Note: the PDK is modified. The flow below ran on IHP SG13G2 with a modified .lib file, in which the cells' delays, pin capacitances and power were randomly rescaled. The results are therefore not those of the original IHP SG13G2. The other PDK files (.lef, .gds, wire RC) are unchanged.

===== src/rtl/reg_bank_arb_pkg.sv =====
// Shared constants and the FSM state type for the register bank arbiter.
// Imported by the arbiter top and its round-robin helper.
package reg_bank_arb_pkg;

    localparam int unsigned REG_ADDR_W = 3;
    localparam int unsigned REG_DATA_W = 8;

    localparam logic REQ0 = 1'b0;
    localparam logic REQ1 = 1'b1;

    typedef enum logic [1:0] {
        S_IDLE   = 2'd0,
        S_ACCESS = 2'd1,
        S_RESP   = 2'd2
    } state_t;

endpackage


===== src/rtl/rr_arb2.sv =====
// Two-way round-robin winner select. Purely combinational; the caller owns last_grant.
module rr_arb2
    import reg_bank_arb_pkg::*;
(
    input  logic req0,
    input  logic req1,
    input  logic last_grant,
    output logic valid,
    output logic winner
);

    always_comb begin
        valid  = req0 | req1;
        winner = REQ0;
        // On a tie the requester that did not win last time goes first.
        if (req0 && req1) begin
            winner = ~last_grant;
        end else if (req1) begin
            winner = REQ1;
        end
    end

endmodule


===== src/rtl/reg_bank_arbiter.sv =====
// Serialises single read/write transactions from two requesters onto the register bank port.
// Every output is a flop; read data is returned with a one-cycle rvalid pulse.
module reg_bank_arbiter
    import reg_bank_arb_pkg::*;
#(
    parameter int unsigned ADDR_W = REG_ADDR_W,
    parameter int unsigned DATA_W = REG_DATA_W
) (
    input  logic              clk,
    input  logic              rst_n,
    input  logic              req0,
    input  logic              we0,
    input  logic [ADDR_W-1:0] addr0,
    input  logic [DATA_W-1:0] wdata0,
    output logic              gnt0,
    output logic              rvalid0,
    output logic [DATA_W-1:0] rdata0,
    input  logic              req1,
    input  logic              we1,
    input  logic [ADDR_W-1:0] addr1,
    input  logic [DATA_W-1:0] wdata1,
    output logic              gnt1,
    output logic              rvalid1,
    output logic [DATA_W-1:0] rdata1,
    output logic              reg_en,
    output logic              reg_we,
    output logic [ADDR_W-1:0] reg_addr,
    output logic [DATA_W-1:0] reg_wdata,
    input  logic [DATA_W-1:0] reg_rdata,
    output logic              busy
);

    state_t state_q, state_d;
    logic   last_q, last_d;
    logic   win_q, win_d;

    logic              gnt0_d, gnt1_d, rvalid0_d, rvalid1_d;
    logic              reg_en_d, reg_we_d, busy_d;
    logic [ADDR_W-1:0] reg_addr_d;
    logic [DATA_W-1:0] reg_wdata_d, rdata0_d, rdata1_d;

    logic arb_valid, arb_winner;

    rr_arb2 u_rr_arb2 (
        .req0       (req0),
        .req1       (req1),
        .last_grant (last_q),
        .valid      (arb_valid),
        .winner     (arb_winner)
    );

    always_comb begin
        state_d     = state_q;
        last_d      = last_q;
        win_d       = win_q;
        gnt0_d      = 1'b0;
        gnt1_d      = 1'b0;
        rvalid0_d   = 1'b0;
        rvalid1_d   = 1'b0;
        reg_en_d    = 1'b0;
        reg_we_d    = 1'b0;
        reg_addr_d  = '0;
        reg_wdata_d = '0;
        rdata0_d    = rdata0;
        rdata1_d    = rdata1;

        unique case (state_q)
            S_IDLE: begin
                if (arb_valid) begin
                    // The reg_* flops double as the latched command for the access cycle.
                    state_d     = S_ACCESS;
                    last_d      = arb_winner;
                    win_d       = arb_winner;
                    reg_en_d    = 1'b1;
                    if (arb_winner == REQ1) begin
                        gnt1_d      = 1'b1;
                        reg_we_d    = we1;
                        reg_addr_d  = addr1;
                        reg_wdata_d = wdata1;
                    end else begin
                        gnt0_d      = 1'b1;
                        reg_we_d    = we0;
                        reg_addr_d  = addr0;
                        reg_wdata_d = wdata0;
                    end
                end
            end
            S_ACCESS: begin
                state_d = reg_we ? S_IDLE : S_RESP;
            end
            S_RESP: begin
                state_d = S_IDLE;
                if (win_q == REQ1) begin
                    rvalid1_d = 1'b1;
                    rdata1_d  = reg_rdata;
                end else begin
                    rvalid0_d = 1'b1;
                    rdata0_d  = reg_rdata;
                end
            end
            default: state_d = S_IDLE;
        endcase

        busy_d = (state_d != S_IDLE);
    end

    always_ff @(posedge clk or negedge rst_n) begin
        if (!rst_n) begin
            state_q   <= S_IDLE;
            last_q    <= REQ1;
            win_q     <= REQ0;
            gnt0      <= 1'b0;
            gnt1      <= 1'b0;
            rvalid0   <= 1'b0;
            rvalid1   <= 1'b0;
            rdata0    <= '0;
            rdata1    <= '0;
            reg_en    <= 1'b0;
            reg_we    <= 1'b0;
            reg_addr  <= '0;
            reg_wdata <= '0;
            busy      <= 1'b0;
        end else begin
            state_q   <= state_d;
            last_q    <= last_d;
            win_q     <= win_d;
            gnt0      <= gnt0_d;
            gnt1      <= gnt1_d;
            rvalid0   <= rvalid0_d;
            rvalid1   <= rvalid1_d;
            rdata0    <= rdata0_d;
            rdata1    <= rdata1_d;
            reg_en    <= reg_en_d;
            reg_we    <= reg_we_d;
            reg_addr  <= reg_addr_d;
            reg_wdata <= reg_wdata_d;
            busy      <= busy_d;
        end
    end

endmodule


===== config.mk =====
export PLATFORM = ihp-sg13g2
export DESIGN_NAME = reg_bank_arbiter
export DESIGN_NICKNAME = d
export VERILOG_FILES = /design/src/rtl/reg_bank_arb_pkg.sv /design/src/rtl/rr_arb2.sv /design/src/rtl/reg_bank_arbiter.sv
export SDC_FILE = /design/constraint.sdc
export NUM_CORES = 1
export LEC_CHECK = 0
export ABC_AREA = 1
export ABC_CLOCK_PERIOD_IN_PS = 1450
export BUFFER_PORTS_ARGS = -buffer_cell sg13g2_buf_2
export CAP_MARGIN = 10
export CORE_MARGIN = 22
export CORE_UTILIZATION = 35
export DETAILED_ROUTE_END_ITERATION = 10
export GPL_TIMING_DRIVEN = 0
export LIB_FILES = /design/modified/sg13g2_stdcell_typ_1p20V_25C.lib
export MAX_ROUTING_LAYER = Metal4
export PLACE_DENSITY = 0.72
export SETUP_SLACK_MARGIN = 0.15
export SLEW_MARGIN = 20
export SYNTH_ARGS = -nofsm -noshare
export SYNTH_HDL_FRONTEND = slang
export SYNTH_HIERARCHICAL = 1
export SYNTH_SLANG_ARGS = --single-unit

===== constraint.sdc =====
create_clock -name clk -period 1.45 [get_ports clk]
set_input_delay 0.29 -clock clk [delete_from_list [all_inputs] [get_ports clk]]
set_output_delay 0.29 -clock clk [all_outputs]
set_load 0.03 [all_outputs]

===== ihp-sg13g2_excerpts/config.mk =====
# Some lines of ihp-sg13g2/config.mk
# A value set with ?= is a default, which the design's own settings replace.
export DONT_USE_CELLS += \
sg13g2_lgcp_1 \
sg13g2_sighold \
sg13g2_slgcp_1 \
sg13g2_dfrbp_2
export IO_PLACER_V ?= Metal2
export IO_PLACER_H ?= Metal3
export MIN_ROUTING_LAYER    ?= Metal2
export MAX_ROUTING_LAYER    ?= Metal5

===== ihp-sg13g2_excerpts/tech.lef =====
# Some lines of ihp-sg13g2/lef/sg13g2_tech.lef
LAYER Metal2
  TYPE ROUTING ;
  DIRECTION VERTICAL ;
  PITCH 0.48 ;
  WIDTH 0.20 ;
END Metal2
LAYER Metal3
  TYPE ROUTING ;
  DIRECTION HORIZONTAL ;
  PITCH 0.42 ;
  WIDTH 0.20 ;
END Metal3
LAYER Metal4
  TYPE ROUTING ;
  DIRECTION VERTICAL ;
  PITCH 0.48 ;
  WIDTH 0.20 ;
END Metal4
LAYER Metal5
  TYPE ROUTING ;
  DIRECTION HORIZONTAL ;
  PITCH 0.42 ;
  WIDTH 0.20 ;
END Metal5
# Some lines of ihp-sg13g2/lef/sg13g2_stdcell.lef
SITE CoreSite
  CLASS CORE ;
  SIZE 0.48 BY 3.78 ;
END CoreSite

===== ihp-sg13g2_excerpts/setRC.tcl =====
# Some lines of ihp-sg13g2/setRC.tcl
# Resistance in kohm and capacitance in pF, per um of wire. Final timing uses extracted values instead.
set_layer_rc -layer Metal2 -resistance 2.53519E-03 -capacitance 1.69121E-04
set_layer_rc -layer Metal3 -resistance 1.54329E-03 -capacitance 1.82832E-04
set_layer_rc -layer Metal4 -resistance 6.31424E-04 -capacitance 1.66454E-04
set_layer_rc -layer Metal5 -resistance 6.84051E-04 -capacitance 8.57431E-05
set_wire_rc -signal -resistance 2.07259E-03 -capacitance 1.73072E-04
set_wire_rc -clock -resistance 2.48603E-03 -capacitance 1.44812E-04

===== ihp-sg13g2_excerpts/modified/cells.lib =====
/* Modified .lib (not the original IHP SG13G2 values) */
/* An excerpt, not the whole library; the values are the modified ones that the flow read. Cells:
   for some kinds of gate, the type with the most total area after synthesis of the first run. It
   also covers part of the worst setup path after synthesis of the first run. Delay tables are given
   for some arcs of that path, cut to the rows and columns near its slews and loads. Where several
   tables fit an arc's edges, the slowest sets its delay; tables that set no delay on this path are
   left out. The other tables are samples, cut to their first index points. Everything else is left
   out. */
/* /design/modified/sg13g2_stdcell_typ_1p20V_25C.lib (modified) */
library (sg13g2_stdcell_typ_1p20V_25C) {
  delay_model : table_lookup;
  capacitive_load_unit (1,pf);
  leakage_power_unit : "1pW";
  time_unit : "1ns";
  voltage_unit : "1V";
  nom_voltage : 1.2;
  power_lut_template (POWER_7x7ds1) {
    variable_1 : input_transition_time;
    variable_2 : total_output_net_capacitance;
  }
  lu_table_template (TIMING_DELAY_7x7ds1) {
    variable_1 : input_net_transition;
    variable_2 : total_output_net_capacitance;
  }
  power_lut_template (passive_POWER_7x1ds1) {
    variable_1 : input_transition_time;
  }
  cell (sg13g2_a21oi_1) {
    area : 9.072;
    cell_leakage_power : 177.439;
    pin (Y) {
      direction : "output";
      function : "!((A1*A2)+B1)";
    }
    pin (A1) {
      direction : "input";
      capacitance : 0.00331531;
    }
    pin (A2) {
      direction : "input";
      capacitance : 0.00335444;
    }
    pin (B1) {
      direction : "input";
      capacitance : 0.00316612;
    }
  }
  cell (sg13g2_a21oi_2) {
    area : 14.5152;
    pin (Y) {
      direction : "output";
      function : "!((A1*A2)+B1)";
      timing () {
        related_pin : "B1";
        timing_sense : negative_unate;
        timing_type : combinational;
        when : "(A1 * !A2)";
        cell_rise (TIMING_DELAY_7x7ds1) {
          index_1 ("0.0186, 0.0966, 0.174");
          index_2 ("0.001, 0.0468");
          values ( \
            "0.0406012, 0.17897", \
            "0.0667148, 0.214558", \
            "0.0819806, 0.248798" \
          );
        }
      }
    }
    pin (A1) {
      direction : "input";
      capacitance : 0.00639434;
    }
    pin (A2) {
      direction : "input";
      capacitance : 0.00668831;
    }
    pin (B1) {
      direction : "input";
      capacitance : 0.00620412;
    }
  }
  cell (sg13g2_buf_2) {
    area : 9.072;
    pin (X) {
      direction : "output";
      function : "A";
      timing () {
        related_pin : "A";
        timing_sense : positive_unate;
        timing_type : combinational;
        cell_fall (TIMING_DELAY_7x7ds1) {
          index_1 ("0.0186, 0.0966");
          index_2 ("0.001, 0.0468");
          values ( \
            "0.093403, 0.187529", \
            "0.148913, 0.245028" \
          );
        }
      }
    }
    pin (A) {
      direction : "input";
      capacitance : 0.00343123;
    }
  }
  cell (sg13g2_buf_8) {
    area : 23.5872;
    cell_leakage_power : 761.959;
    pin (X) {
      direction : "output";
      function : "A";
    }
    pin (A) {
      direction : "input";
      capacitance : 0.0112212;
    }
  }
  cell (sg13g2_dfrbpq_1) {
    area : 48.9888;
    cell_leakage_power : 770.879;
    pin (Q) {
      direction : "output";
      function : "IQ";
      timing () {
        related_pin : "CLK";
        timing_sense : non_unate;
        timing_type : rising_edge;
        cell_rise (TIMING_DELAY_7x7ds1) {
          index_1 ("0.0186, 0.0966, 0.174");
          index_2 ("0.001, 0.0234, 0.039");
          values ( \
            "0.154749, 0.21934, 0.262223", \
            "0.191944, 0.257105, 0.300103", \
            "0.217356, 0.282398, 0.325384" \
          );
        }
      }
    }
    pin (CLK) {
      direction : "input";
      capacitance : 0.00301895;
      internal_power () {
        rise_power (passive_POWER_7x1ds1) {
          index_1 ("0.0186, 0.0966");
          values ( \
            "0.00773276, 0.00746235" \
          );
        }
      }
    }
    pin (D) {
      direction : "input";
      capacitance : 0.00154739;
    }
    pin (RESET_B) {
      direction : "input";
      capacitance : 0.00554446;
    }
    ff (IQ,IQN) {
      clear : "RESET_B'";
      clocked_on : "CLK";
      next_state : "D";
    }
  }
  cell (sg13g2_inv_1) {
    area : 5.4432;
    cell_leakage_power : 88.2045;
    pin (Y) {
      direction : "output";
      function : "!(A)";
      timing () {
        related_pin : "A";
        timing_sense : negative_unate;
        timing_type : combinational;
        cell_rise (TIMING_DELAY_7x7ds1) {
          index_1 ("0.0186, 0.0966, 0.174");
          index_2 ("0.001, 0.0234, 0.039");
          values ( \
            "0.0217986, 0.0899907, 0.135825", \
            "0.0422234, 0.135022, 0.182683", \
            "0.0524269, 0.170692, 0.223911" \
          );
        }
      }
      internal_power () {
        related_pin : "A";
        rise_power (POWER_7x7ds1) {
          index_1 ("0.0186, 0.0966, 0.174");
          index_2 ("0.001, 0.0234, 0.039");
          values ( \
            "0.0013969, 0.00179633, 0.00179084", \
            "0.00139649, 0.00157398, 0.00164451", \
            "0.00156529, 0.00152274, 0.00156534" \
          );
        }
      }
    }
    pin (A) {
      direction : "input";
      capacitance : 0.00329757;
    }
  }
  cell (sg13g2_inv_2) {
    area : 7.2576;
    pin (Y) {
      direction : "output";
      function : "!(A)";
      timing () {
        related_pin : "A";
        timing_sense : negative_unate;
        timing_type : combinational;
        cell_fall (TIMING_DELAY_7x7ds1) {
          index_1 ("0.0186, 0.0966, 0.174");
          index_2 ("0.001, 0.0468");
          values ( \
            "0.018341, 0.0759669", \
            "0.0362712, 0.124284", \
            "0.0455399, 0.160261" \
          );
        }
      }
    }
    pin (A) {
      direction : "input";
      capacitance : 0.00652611;
    }
  }
  cell (sg13g2_nand2_2) {
    area : 10.8864;
    cell_leakage_power : 126.87;
    pin (Y) {
      direction : "output";
      function : "!(A*B)";
      timing () {
        related_pin : "A";
        timing_sense : negative_unate;
        timing_type : combinational;
        cell_rise (TIMING_DELAY_7x7ds1) {
          index_1 ("0.0186, 0.0966, 0.174");
          index_2 ("0.001, 0.0468, 0.078");
          values ( \
            "0.0278049, 0.117903, 0.17689", \
            "0.0530018, 0.175919, 0.236953", \
            "0.0651764, 0.22163, 0.289888" \
          );
        }
      }
    }
    pin (A) {
      direction : "input";
      capacitance : 0.00754869;
    }
    pin (B) {
      direction : "input";
      capacitance : 0.00771273;
    }
  }
  cell (sg13g2_nor3_1) {
    area : 9.072;
    cell_leakage_power : 150.233;
    pin (Y) {
      direction : "output";
      function : "!(A+B+C)";
      timing () {
        related_pin : "A";
        timing_sense : negative_unate;
        timing_type : combinational;
        cell_rise (TIMING_DELAY_7x7ds1) {
          index_1 ("0.0186, 0.0966");
          index_2 ("0.001, 0.0234");
          values ( \
            "0.0844433, 0.303162", \
            "0.112574, 0.333282" \
          );
        }
      }
      internal_power () {
        related_pin : "C";
        rise_power (POWER_7x7ds1) {
          index_1 ("0.0186, 0.0966, 0.174");
          index_2 ("0.001, 0.0234, 0.039");
          values ( \
            "0.00297115, 0.00329798, 0.00329154", \
            "0.00283613, 0.0030834, 0.00309848", \
            "0.00295392, 0.00302762, 0.00304328" \
          );
        }
      }
    }
    pin (A) {
      direction : "input";
      capacitance : 0.00322175;
    }
    pin (B) {
      direction : "input";
      capacitance : 0.00323382;
    }
    pin (C) {
      direction : "input";
      capacitance : 0.00310167;
    }
  }
}

Results with the modified .lib:
---- Yosys cells after proc, flatten, opt, wreduce, memory -nomap -nowiden ----
Index checks and enable logic that the tools add are counted.
Widths: inputs -> output; s select.
operators by class
  $add $sub $neg .......................... 0
  multipliers ............................. 0
  divide/modulo/power cells ............... 0
  order comparisons ....................... 0
  equal/unequal tests ..................... 2
  shifts and indexed selects .............. 0
  mux-type cells .......................... 26
  bitwise logic cells ..................... 3
  reductions and logical operators ........ 6
operators with widths
  kind                number
  $mux 8              3
  $mux 1              17
  $mux 3              3
  $reduce_and 2->1    3
  $mux 2              2
  $pmux 2 s2          1
  $eq 2x1->1 const B  1
  $eq 2x2->1 const B  1
  $logic_not 2->1     1
  $not 1->1           2
  $reduce_bool 2->1   1
  $logic_and 1x1->1   1
  $or 1x1->1          1
word-level totals
  flip-flop bits (word level) ............. 38
  bits in latches ......................... 0
  bits in writable memories ............... 0
  memory bits (read-only) ................. 0
  bits of input ports ..................... 36
  output and inout bits ................... 34
  word-level logic and storage cells ...... 51
  memories ................................ 0

---- Depth between registers and ports, before layout ----
Gate-level depths: netlist of the first run.
  word-level depth ........................ 5
  mapped depth ............................ 7
  mapped depth without buffers ............ 6

---- Modules after synthesis ----
Netlist of the first run, hierarchy kept.
by module, submodules not included
  module            instances  cells each  area an instance (µm²)  sequential area each (µm²)
  reg_bank_arbiter  1          172         2881.3                  1812.6
  rr_arb2           1          4           38.1                    0.0

---- Least setup slack after synthesis of the first run ----
OpenSTA, ideal clock, no wires.
  path type ............................... in2reg
  start ................................... in req1
  end ..................................... reg reg_addr[2]
  data arrival time ....................... 0.896 ns
  setup slack ............................. 0.439 ns
  stages .................................. 7
  cells stage by stage .................... inv_2 a21oi_2 inv_1 buf_2 nor3_1 nor2_1 inv_1
on the way
  cells in the longest elaborated chain, start to end .. 5
  elaborated cells between the ends (all ways) .. 7
  those cells by class .................... 5 x mux; 1 x bitwise; 1 x reduce/logical
ends and longest elaborated chain
  item                                                RTL line                      source
  from (decl)                                         reg_bank_arbiter.sv:18        input logic req1,
  $mux 1 / $logic_and 1x1->1 (equally long branches)  rr_arb2.sv:18, rr_arb2.sv:16
  $mux 1 *                                            rr_arb2.sv:16                 if (req0 && req1) begin
  named net arb_winner                                reg_bank_arbiter.sv:42        logic arb_valid, arb_winner;
  $mux 3 *                                            reg_bank_arbiter.sv:75        if (arb_winner == REQ1) begin
  $mux 3 *                                            reg_bank_arbiter.sv:69        if (arb_valid) begin
  $mux 3 *                                            reg_bank_arbiter.sv:67        unique case (state_q)
  named net reg_addr_d[2]                             reg_bank_arbiter.sv:39        logic [ADDR_W-1:0] reg_addr_d;
  to (signal assigned)                                reg_bank_arbiter.sv:135       reg_addr <= reg_addr_d;
  to (decl)                                           reg_bank_arbiter.sv:27        output logic [ADDR_W-1:0] reg_addr,
Mark *: on every way through the listed nets, which the timed path passes. The rest lies on a longest branch.
A chain may end at the register's enable or synchronous reset.

---- Use of the excerpt's cells after synthesis of the first run ----
cells by type
  cell             number  area (µm²)
  dfrbpq_1         37      1812.6
  inv_1            49      266.7
  nor3_1           25      226.8
  a21oi_1          16      145.2
  buf_8            2       47.2
  a21oi_2          3       43.5
  nand2_2          2       21.8
  buf_2            1       9.1
  inv_2            1       7.3
  other types (6)  40      339.3
  all cells        176     2919.4

---- Worst setup path after synthesis of the first run, arc by arc ----
OpenSTA, ideal clock, no wires.
launch
  path type ............................... in2reg
  input arrival ........................... 0.2900 ns
arc by arc
  cell     arc      transitions   slew at the input (ns)  output load (pF)  cell delay (ns)
  inv_2    A to Y   rise to fall  0.0000                  0.0060            0.0196
  a21oi_2  B1 to Y  fall to rise  0.0132                  0.0159            0.0836
  inv_1    A to Y   rise to fall  0.0932                  0.0132            0.0855
  buf_2    A to X   fall to fall  0.0627                  0.0327            0.1906
  nor3_1   A to Y   fall to rise  0.0953                  0.0032            0.1340
  nor2_1   A to Y   rise to fall  0.0948                  0.0032            0.0638
  inv_1    A to Y   fall to rise  0.0396                  0.0015            0.0291
at the end point
  data arrival time ....................... 0.8962 ns
  data required time ...................... 1.3354 ns
  setup slack ............................. 0.4392 ns

Results with the modified .lib:
==> results of run 1 <==
==> flip-flops by register name, indices dropped and copies added (netlist names) <==
register,count
reg_addr,3
rvalid1,1
rdata1,8
busy,1
reg_wdata,8
win_q,1
last_q,1
state_q,1
gnt0,1
reg_we,1
rdata0,8
gnt1,1
rvalid0,1
reg_en,1
==> cell usage in the layout (no fill, tap or decap) <==
master    instances
dfrbpq_1         37
buf_4            14
nand2_2           2
buf_2            77
nand2b_1          1
buf_1            10
inv_4             1
buf_8             2
a21oi_2           3
nor2_2            6
inv_1            52
inv_2             1
a21oi_1          16
nor2_1           28
nor3_1           25
==> logic make-up (layout without fill, tap and decap cells) <==
kind of cell	count (synthesis)	count (layout)	synth area share
and+or+nand+nor	62	62	0.180
AOI/OAI and AO/OA	19	19	0.0646
buffers and inverters	58	157	0.134
DFF	37	37	0.621
==> worst max path at each step <==
stage / cells past startpoint / slack, ns / end / start
2_1_floorplan: 7 / 0.44 / reg_addr[2] / req1
3_3_place_gp: 1 / 0.16 / reg_wdata[7] / rst_n
3_5_place_dp: 4 / -0.33 / last_q / rst_n
4_1_cts: 6 / 0.15 / rdata0[6] / state_q[1]
5_1_grt: 6 / 0.13 / rdata0[6] / state_q[1]
6_report: 4 / 0.24 / rdata0[5] / rst_n
==> layer usage <==
layer / vias to the layer above / part of all wire
Metal5: - / 0
Metal4: 0 / 0.0038
Metal3: 8 / 0.53
Metal2: 598 / 0.46
Metal1: 752 / -
==> power by group <==
part	internal (W)	switching [W]
sequential	0.00132	0.000116
clock	0.000186	0.000246
combinational	0.000363	0.000777
total	0.00187	0.00114
==> area by class of cell <==
cell class / instances / area (µm²)
inverters: 51 / 285
clock buffers: 9 / 131
multi-input cells: 81 / 715
clock inverters: 3 / 16.3
flip-flops and latches: 37 / 1810
fillers: 457 / 4080
repair buffers: 87 / 784
plain buffers: 7 / 107
==> what timing repair did <==
item | 4_1_cts | 5_1_grt
setup buffers | 1 | 4
setup endpoints to repair | 26 | 24
pin swaps | 1 | 2
gates resized for setup | 4 | 7
==> synthesized netlist by cell type <==
cell | count | area, µm²
inv_1 | 49 | 267
buf_4 | 3 | 43.5
inv_4 | 1 | 10.9
a21oi_1 | 16 | 145
dfrbpq_1 | 37 | 1810
nor3_1 | 25 | 227
nand2_2 | 2 | 21.8
inv_2 | 1 | 7.26
nor2_1 | 28 | 203
buf_1 | 1 | 7.26
buf_2 | 1 | 9.07
nand2b_1 | 1 | 9.07
a21oi_2 | 3 | 43.5
nor2_2 | 6 | 65.3
buf_8 | 2 | 47.2
==> metrics by stage <==
stage                      util  worst slack (ns)
after floorplan               -             0.439
after global placement    0.447             0.161
after detailed placement  0.459            -0.327
after CTS                 0.479             0.146
after global routing      0.486             0.131
final                     0.486             0.238
==> critical path, stage by stage <==
cell and delay (ns):
buf_2 0.08, buf_1 0.22, buf_1 0.35, buf_1 0.43
==> results_dict.tcl, run 1 <==
set metrics [dict create \
    cap_violations 0 \
    p_total_w 0.00301 \
    routabilityCongestion 0.694 \
    p_per_area_nw_per_um2 781 \
    syn_to_final_growth_pct 31.9 \
    fin_area_um2 3850 \
    cts-root-buf "buf_4" \
    reg2reg_from "state_q[1]" \
    cts_tree "built" \
    dp_hpwl_um 5350 \
    worst_pin_slew_ns 0.373 \
    hold_start "reg_rdata[4]" \
    global_route.usage.metal3 0.0962 \
    netlist_instances 176 \
    cts_buffers 9 \
    floorplan.initialDensity 0.368 \
    metal4_usage 0 \
    grt_pass1_wl_um 9720 \
    finalWirelength_um 6610 \
    nWellTaps 0 \
    wl_metal2_um 3070 \
    drive_above_1_share 0.385 \
    synth_area_um2 2920 \
    outcome "completed" \
    dieArea_um2 18300 \
    grt.total_usage 0.0719 \
    grt_max_degree 9 \
    placed_cells 258 \
    hold_buffers 0 \
    h-tree-depth 3 \
    cts_sinks 37 \
    r2r_setup_slack_ns 0.24 \
    yosys_warnings 4 \
    cts_buffer_depth 2 \
    post_synth.cell_area_avg_um2 16.6 \
    cp-start-kind "input pin" \
    die_w_um 135 \
    drc_errors 0 \
    slew_headroom 0.851 \
    path_clk_slew_ns 0.07 \
    num_vias 1358 \
    die_y_um 135 \
    metal2_usage 0.111 \
    wl_per_cell_um 24.0 \
    holdWs_ns 0.122 \
    postRouteAntennaNets 0 \
    endpoint_kind "asynchronous set/reset pin" \
    dr_wl_metal4_um 25 \
    power_leakage_nw 330 \
    dr_wl_metal3_um 3520 \
    crit_type "in2async" \
    ioPinCount 70 \
    port_buffers 69 \
    critPathArrivalTime_ns 1.38 \
    hold_viol 0 \
    drv_fanout 0 \
    setup_viol 0 \
    placed_area_um2 3640 \
    holdPathEnd "rdata0[4]" \
    critical_path_required_ns 1.62 \
    ff2ff_path_depth 6 \
    coreArea_um2 7930 \
    ys_ff_latch 37 \
    rsz0062_at_grt "true" \
    min_path_cells 3 \
    antenna_cells 0 \
    antenna_found_initial 0 \
    fin_crit_ns 1.21 \
    hp-class "in2reg" \
    grt.busiest_layer "Metal2" \
    grt_overflow_total 0 \
    firstDrtPassIters 4 \
    rows 23 \
    drt_iter0_drc 54 \
    clock_skew_ns 0.00331 \
    drv_slew 0 \
    post-route-period-util 0.836 \
    max_freq_mhz 825 \
    r2r-end "rdata0[6]" \
    ys_seq_area_frac 0.621 \
    syn-num-nets 212 \
    crit_fanout 8 \
    clk_latency_ns 0.39 \
    peakVddDrop_mv 9.39 \
    fin_tns_setup_ns 0 \
    final_cells 275 \
    nets 310 \
    drt-vias-per-instance 4.94 \
    yosysUniqueCellTypes 15 \
    grt_pass1_vias 1499 \
]
Power figures use the tool's default switching activity.
==> run 2, diff against run 1 <==
- ABC_AREA: 1 -> 0
- ABC_CLOCK_PERIOD_IN_PS: 1450 -> 1100
- PLACE_DENSITY: 0.72 -> 0.75
- clock period: 1.45 -> 1.1 ns (I/O delays scaled with it)
Results with the modified .lib:
==> run 2 against run 1 <==
The run now ends with setup timing unresolved. Wire length is 1.8% higher. Combinational power is 110% higher. Critical path depth is 2 higher. Clock power is 46% higher. Non-clock buffer count is 16 higher. Worst setup slack worse by 0.28 ns. Utilization is 11 points higher. Area after synthesis is 6.9% lower. Final cell count is 15% lower. Highest routed layer unchanged.
==> results_dict.tcl, run 2 <==
set metrics [dict create \
    dieArea_um2 17500 \
    hold_buffers 0 \
    synth_common_cells "dfrbpq_1, mux2_1, a21oi_1, and2_1, nor2_2" \
    die_w_um 132 \
    drv_fanout 0 \
    synth-main-ff-cell "dfrbpq_1" \
    cts_tree "built" \
    synth_area_um2 2720 \
    max_freq_mhz 873 \
    peakVddDrop_mv 11.4 \
    grt_overflow_total 0 \
    slew_headroom 0.842 \
    hold_viol 0 \
    hp-class "in2reg" \
    synth_top_area_frac 0.667 \
    clk_latency_ns 0.40 \
    power_leakage_nw 294 \
    multiInputGateArea_um2 786 \
    cts_buffer_depth 2 \
    coreArea_um2 7640 \
    outcome "complete, but fails checks" \
    metal2_usage 0.141 \
    ioPinCount 70 \
    reg_top3 "rdata0 x8, rdata1 x8, reg_wdata x8" \
    rows 23 \
    dp_hpwl_um 4900 \
    syn-num-nets 149 \
    yosysMostFrequentCell "dfrbpq_1" \
    placed_cells 193 \
    yosys_warnings 4 \
    post_synth.cell_area_avg_um2 24.1 \
    grt_pass1_wl_um 9860 \
    drt-vias-per-instance 4.99 \
    die_y_um 132 \
    critical_path_required_ns 1.38 \
    drive_above_1_share 0.611 \
    cts_sinks 37 \
    drc_errors 0 \
    metal4_usage 0 \
    syn_to_final_growth_pct 67.0 \
    rsz0062_at_grt "true" \
    drv_slew 0 \
    endpoint_kind "register" \
    fillCellCount 368 \
    netlist_instances 113 \
    grt_max_degree 9 \
    final_cells 234 \
    num_vias 1168 \
    routabilityCongestion 0.692 \
    cp-start-kind "register" \
    h-tree-depth 3 \
    p_total_w 0.00521 \
    post-route-period-util 1.04 \
    setup_ws_ns -0.0458 \
    clock_skew_ns 0.00825 \
    finalWirelength_um 6730 \
    critPathArrivalTime_ns 1.43 \
    fin_crit_ns 1.15 \
    crit_type "reg2reg" \
    drt_iter0_drc 44 \
    nWellTaps 0 \
    cap_violations 0 \
    crit_fanout 8 \
    p_per_area_nw_per_um2 1150 \
    regArea_um2 1870 \
    ys_seq_area_frac 0.667 \
    wl_per_cell_um 28.8 \
    port_buffers 69 \
    firstDrtPassIters 4 \
    cts_buffers 9 \
    worst_pin_slew_ns 0.396 \
    mostFrequentLayoutCells "buf_8, buf_2, dfrbpq_2" \
    antenna_cells 0 \
    ys_ff_latch 37 \
    synth_area_leader_cell "dfrbpq_1" \
    grt.total_usage 0.0769 \
    global_route.usage.metal3 0.0864 \
    yosysUniqueCellTypes 18 \
    grt_pass1_vias 1323 \
    grt.busiest_layer "Metal2" \
    nets 265 \
    synthTopCellsByArea "dfrbpq_1, mux2_1, a21oi_1" \
    antenna_found_initial 0 \
    postRouteAntennaNets 0 \
    cts-root-buf "buf_4" \
    violations "setup timing" \
    setup_viol 14 \
    path_clk_slew_ns 0.07 \
    floorplan.initialDensity 0.356 \
]
[run 2: final timing paths]
path	slack, ns	cells after the start	from	endpoint
min in group asynchronous	0.27	2	rst_n	rdata1[5]
hold / removal	0.04	3	addr0[0]	reg_addr[0]
hold reg to reg	0.31	2	last_q	last_q
max in group asynchronous	0.26	3	rst_n	rdata1[6]
setup reg to reg	-0.05	6	reg_en	reg_wdata[1]
setup / recovery	-0.05	6	reg_en	reg_wdata[1]
[run 2: worst max-delay path, cell delays in order (launching register included)]
cell and delay [ns]:
dfrbpq_2 0.22, nand2b_2 0.17, or2_2 0.21, buf_8 0.14, buf_16 0.12, buf_16 0.12
nor2_2 0.05
[run 2: cell families (layout without fill, tap and decap cells)]
kind of cell           after synthesis  in the layout  synth area share
AOI/OAI and AO/OA                   16             16            0.0547
DFF                                 37             37             0.667
buffers and inverters               10            131            0.0494
muxes                               16             16             0.107
and+or+nand+nor                     34             34             0.122
[run 2: power by group]
| part | total (W) | switching [W] | internal (W) |
|---|---|---|---|
| Clock | 0.000632 | 0.000353 | 0.000278 |
| Combinational | 0.00243 | 0.00110 | 0.00133 |
| Sequential | 0.00215 | 0.000306 | 0.00184 |
| Total | 0.00521 | 0.00175 | 0.00346 |
[run 2: cell type report]
cell class / instances / share of cell area
plain buffers: 5 / 0.0276
repair buffers: 105 / 0.341
inverters: 5 / 0.00760
clock inverters: 3 / 0.00360
flip-flops and latches: 37 / 0.412
clock buffers: 13 / 0.0352
multi-input cells: 66 / 0.173
[run 2: per-stage QoR]
step           setup TNS (ns)  hold WS (ns)  instance area, µm²  setup slack (ns)  utilization
2_1_floorplan               0         0.248                2730            0.0588            -
3_3_place_gp            -5.02         0.257                3350            -0.149        0.439
3_5_place_dp           -12.46         0.258                3430            -0.438        0.449
4_1_cts                -0.297        0.0234                4440           -0.0426        0.581
5_1_grt                 -1.43        0.0215                4540            -0.104        0.594
6_report               -0.345        0.0406                4540           -0.0458        0.594
[run 2: repair_timing]
item                                    CTS  global route
setup buffers                            21             4
resized for setup                        95            10
pin swaps                                 2             1
endpoints found under the setup margin   66            67
[run 2: routing by layer]
layer	routed length [µm]	vias up
Metal5	0	-
Metal4	5	0
Metal3	2960	2
Metal2	3770	521
Metal1	-	645
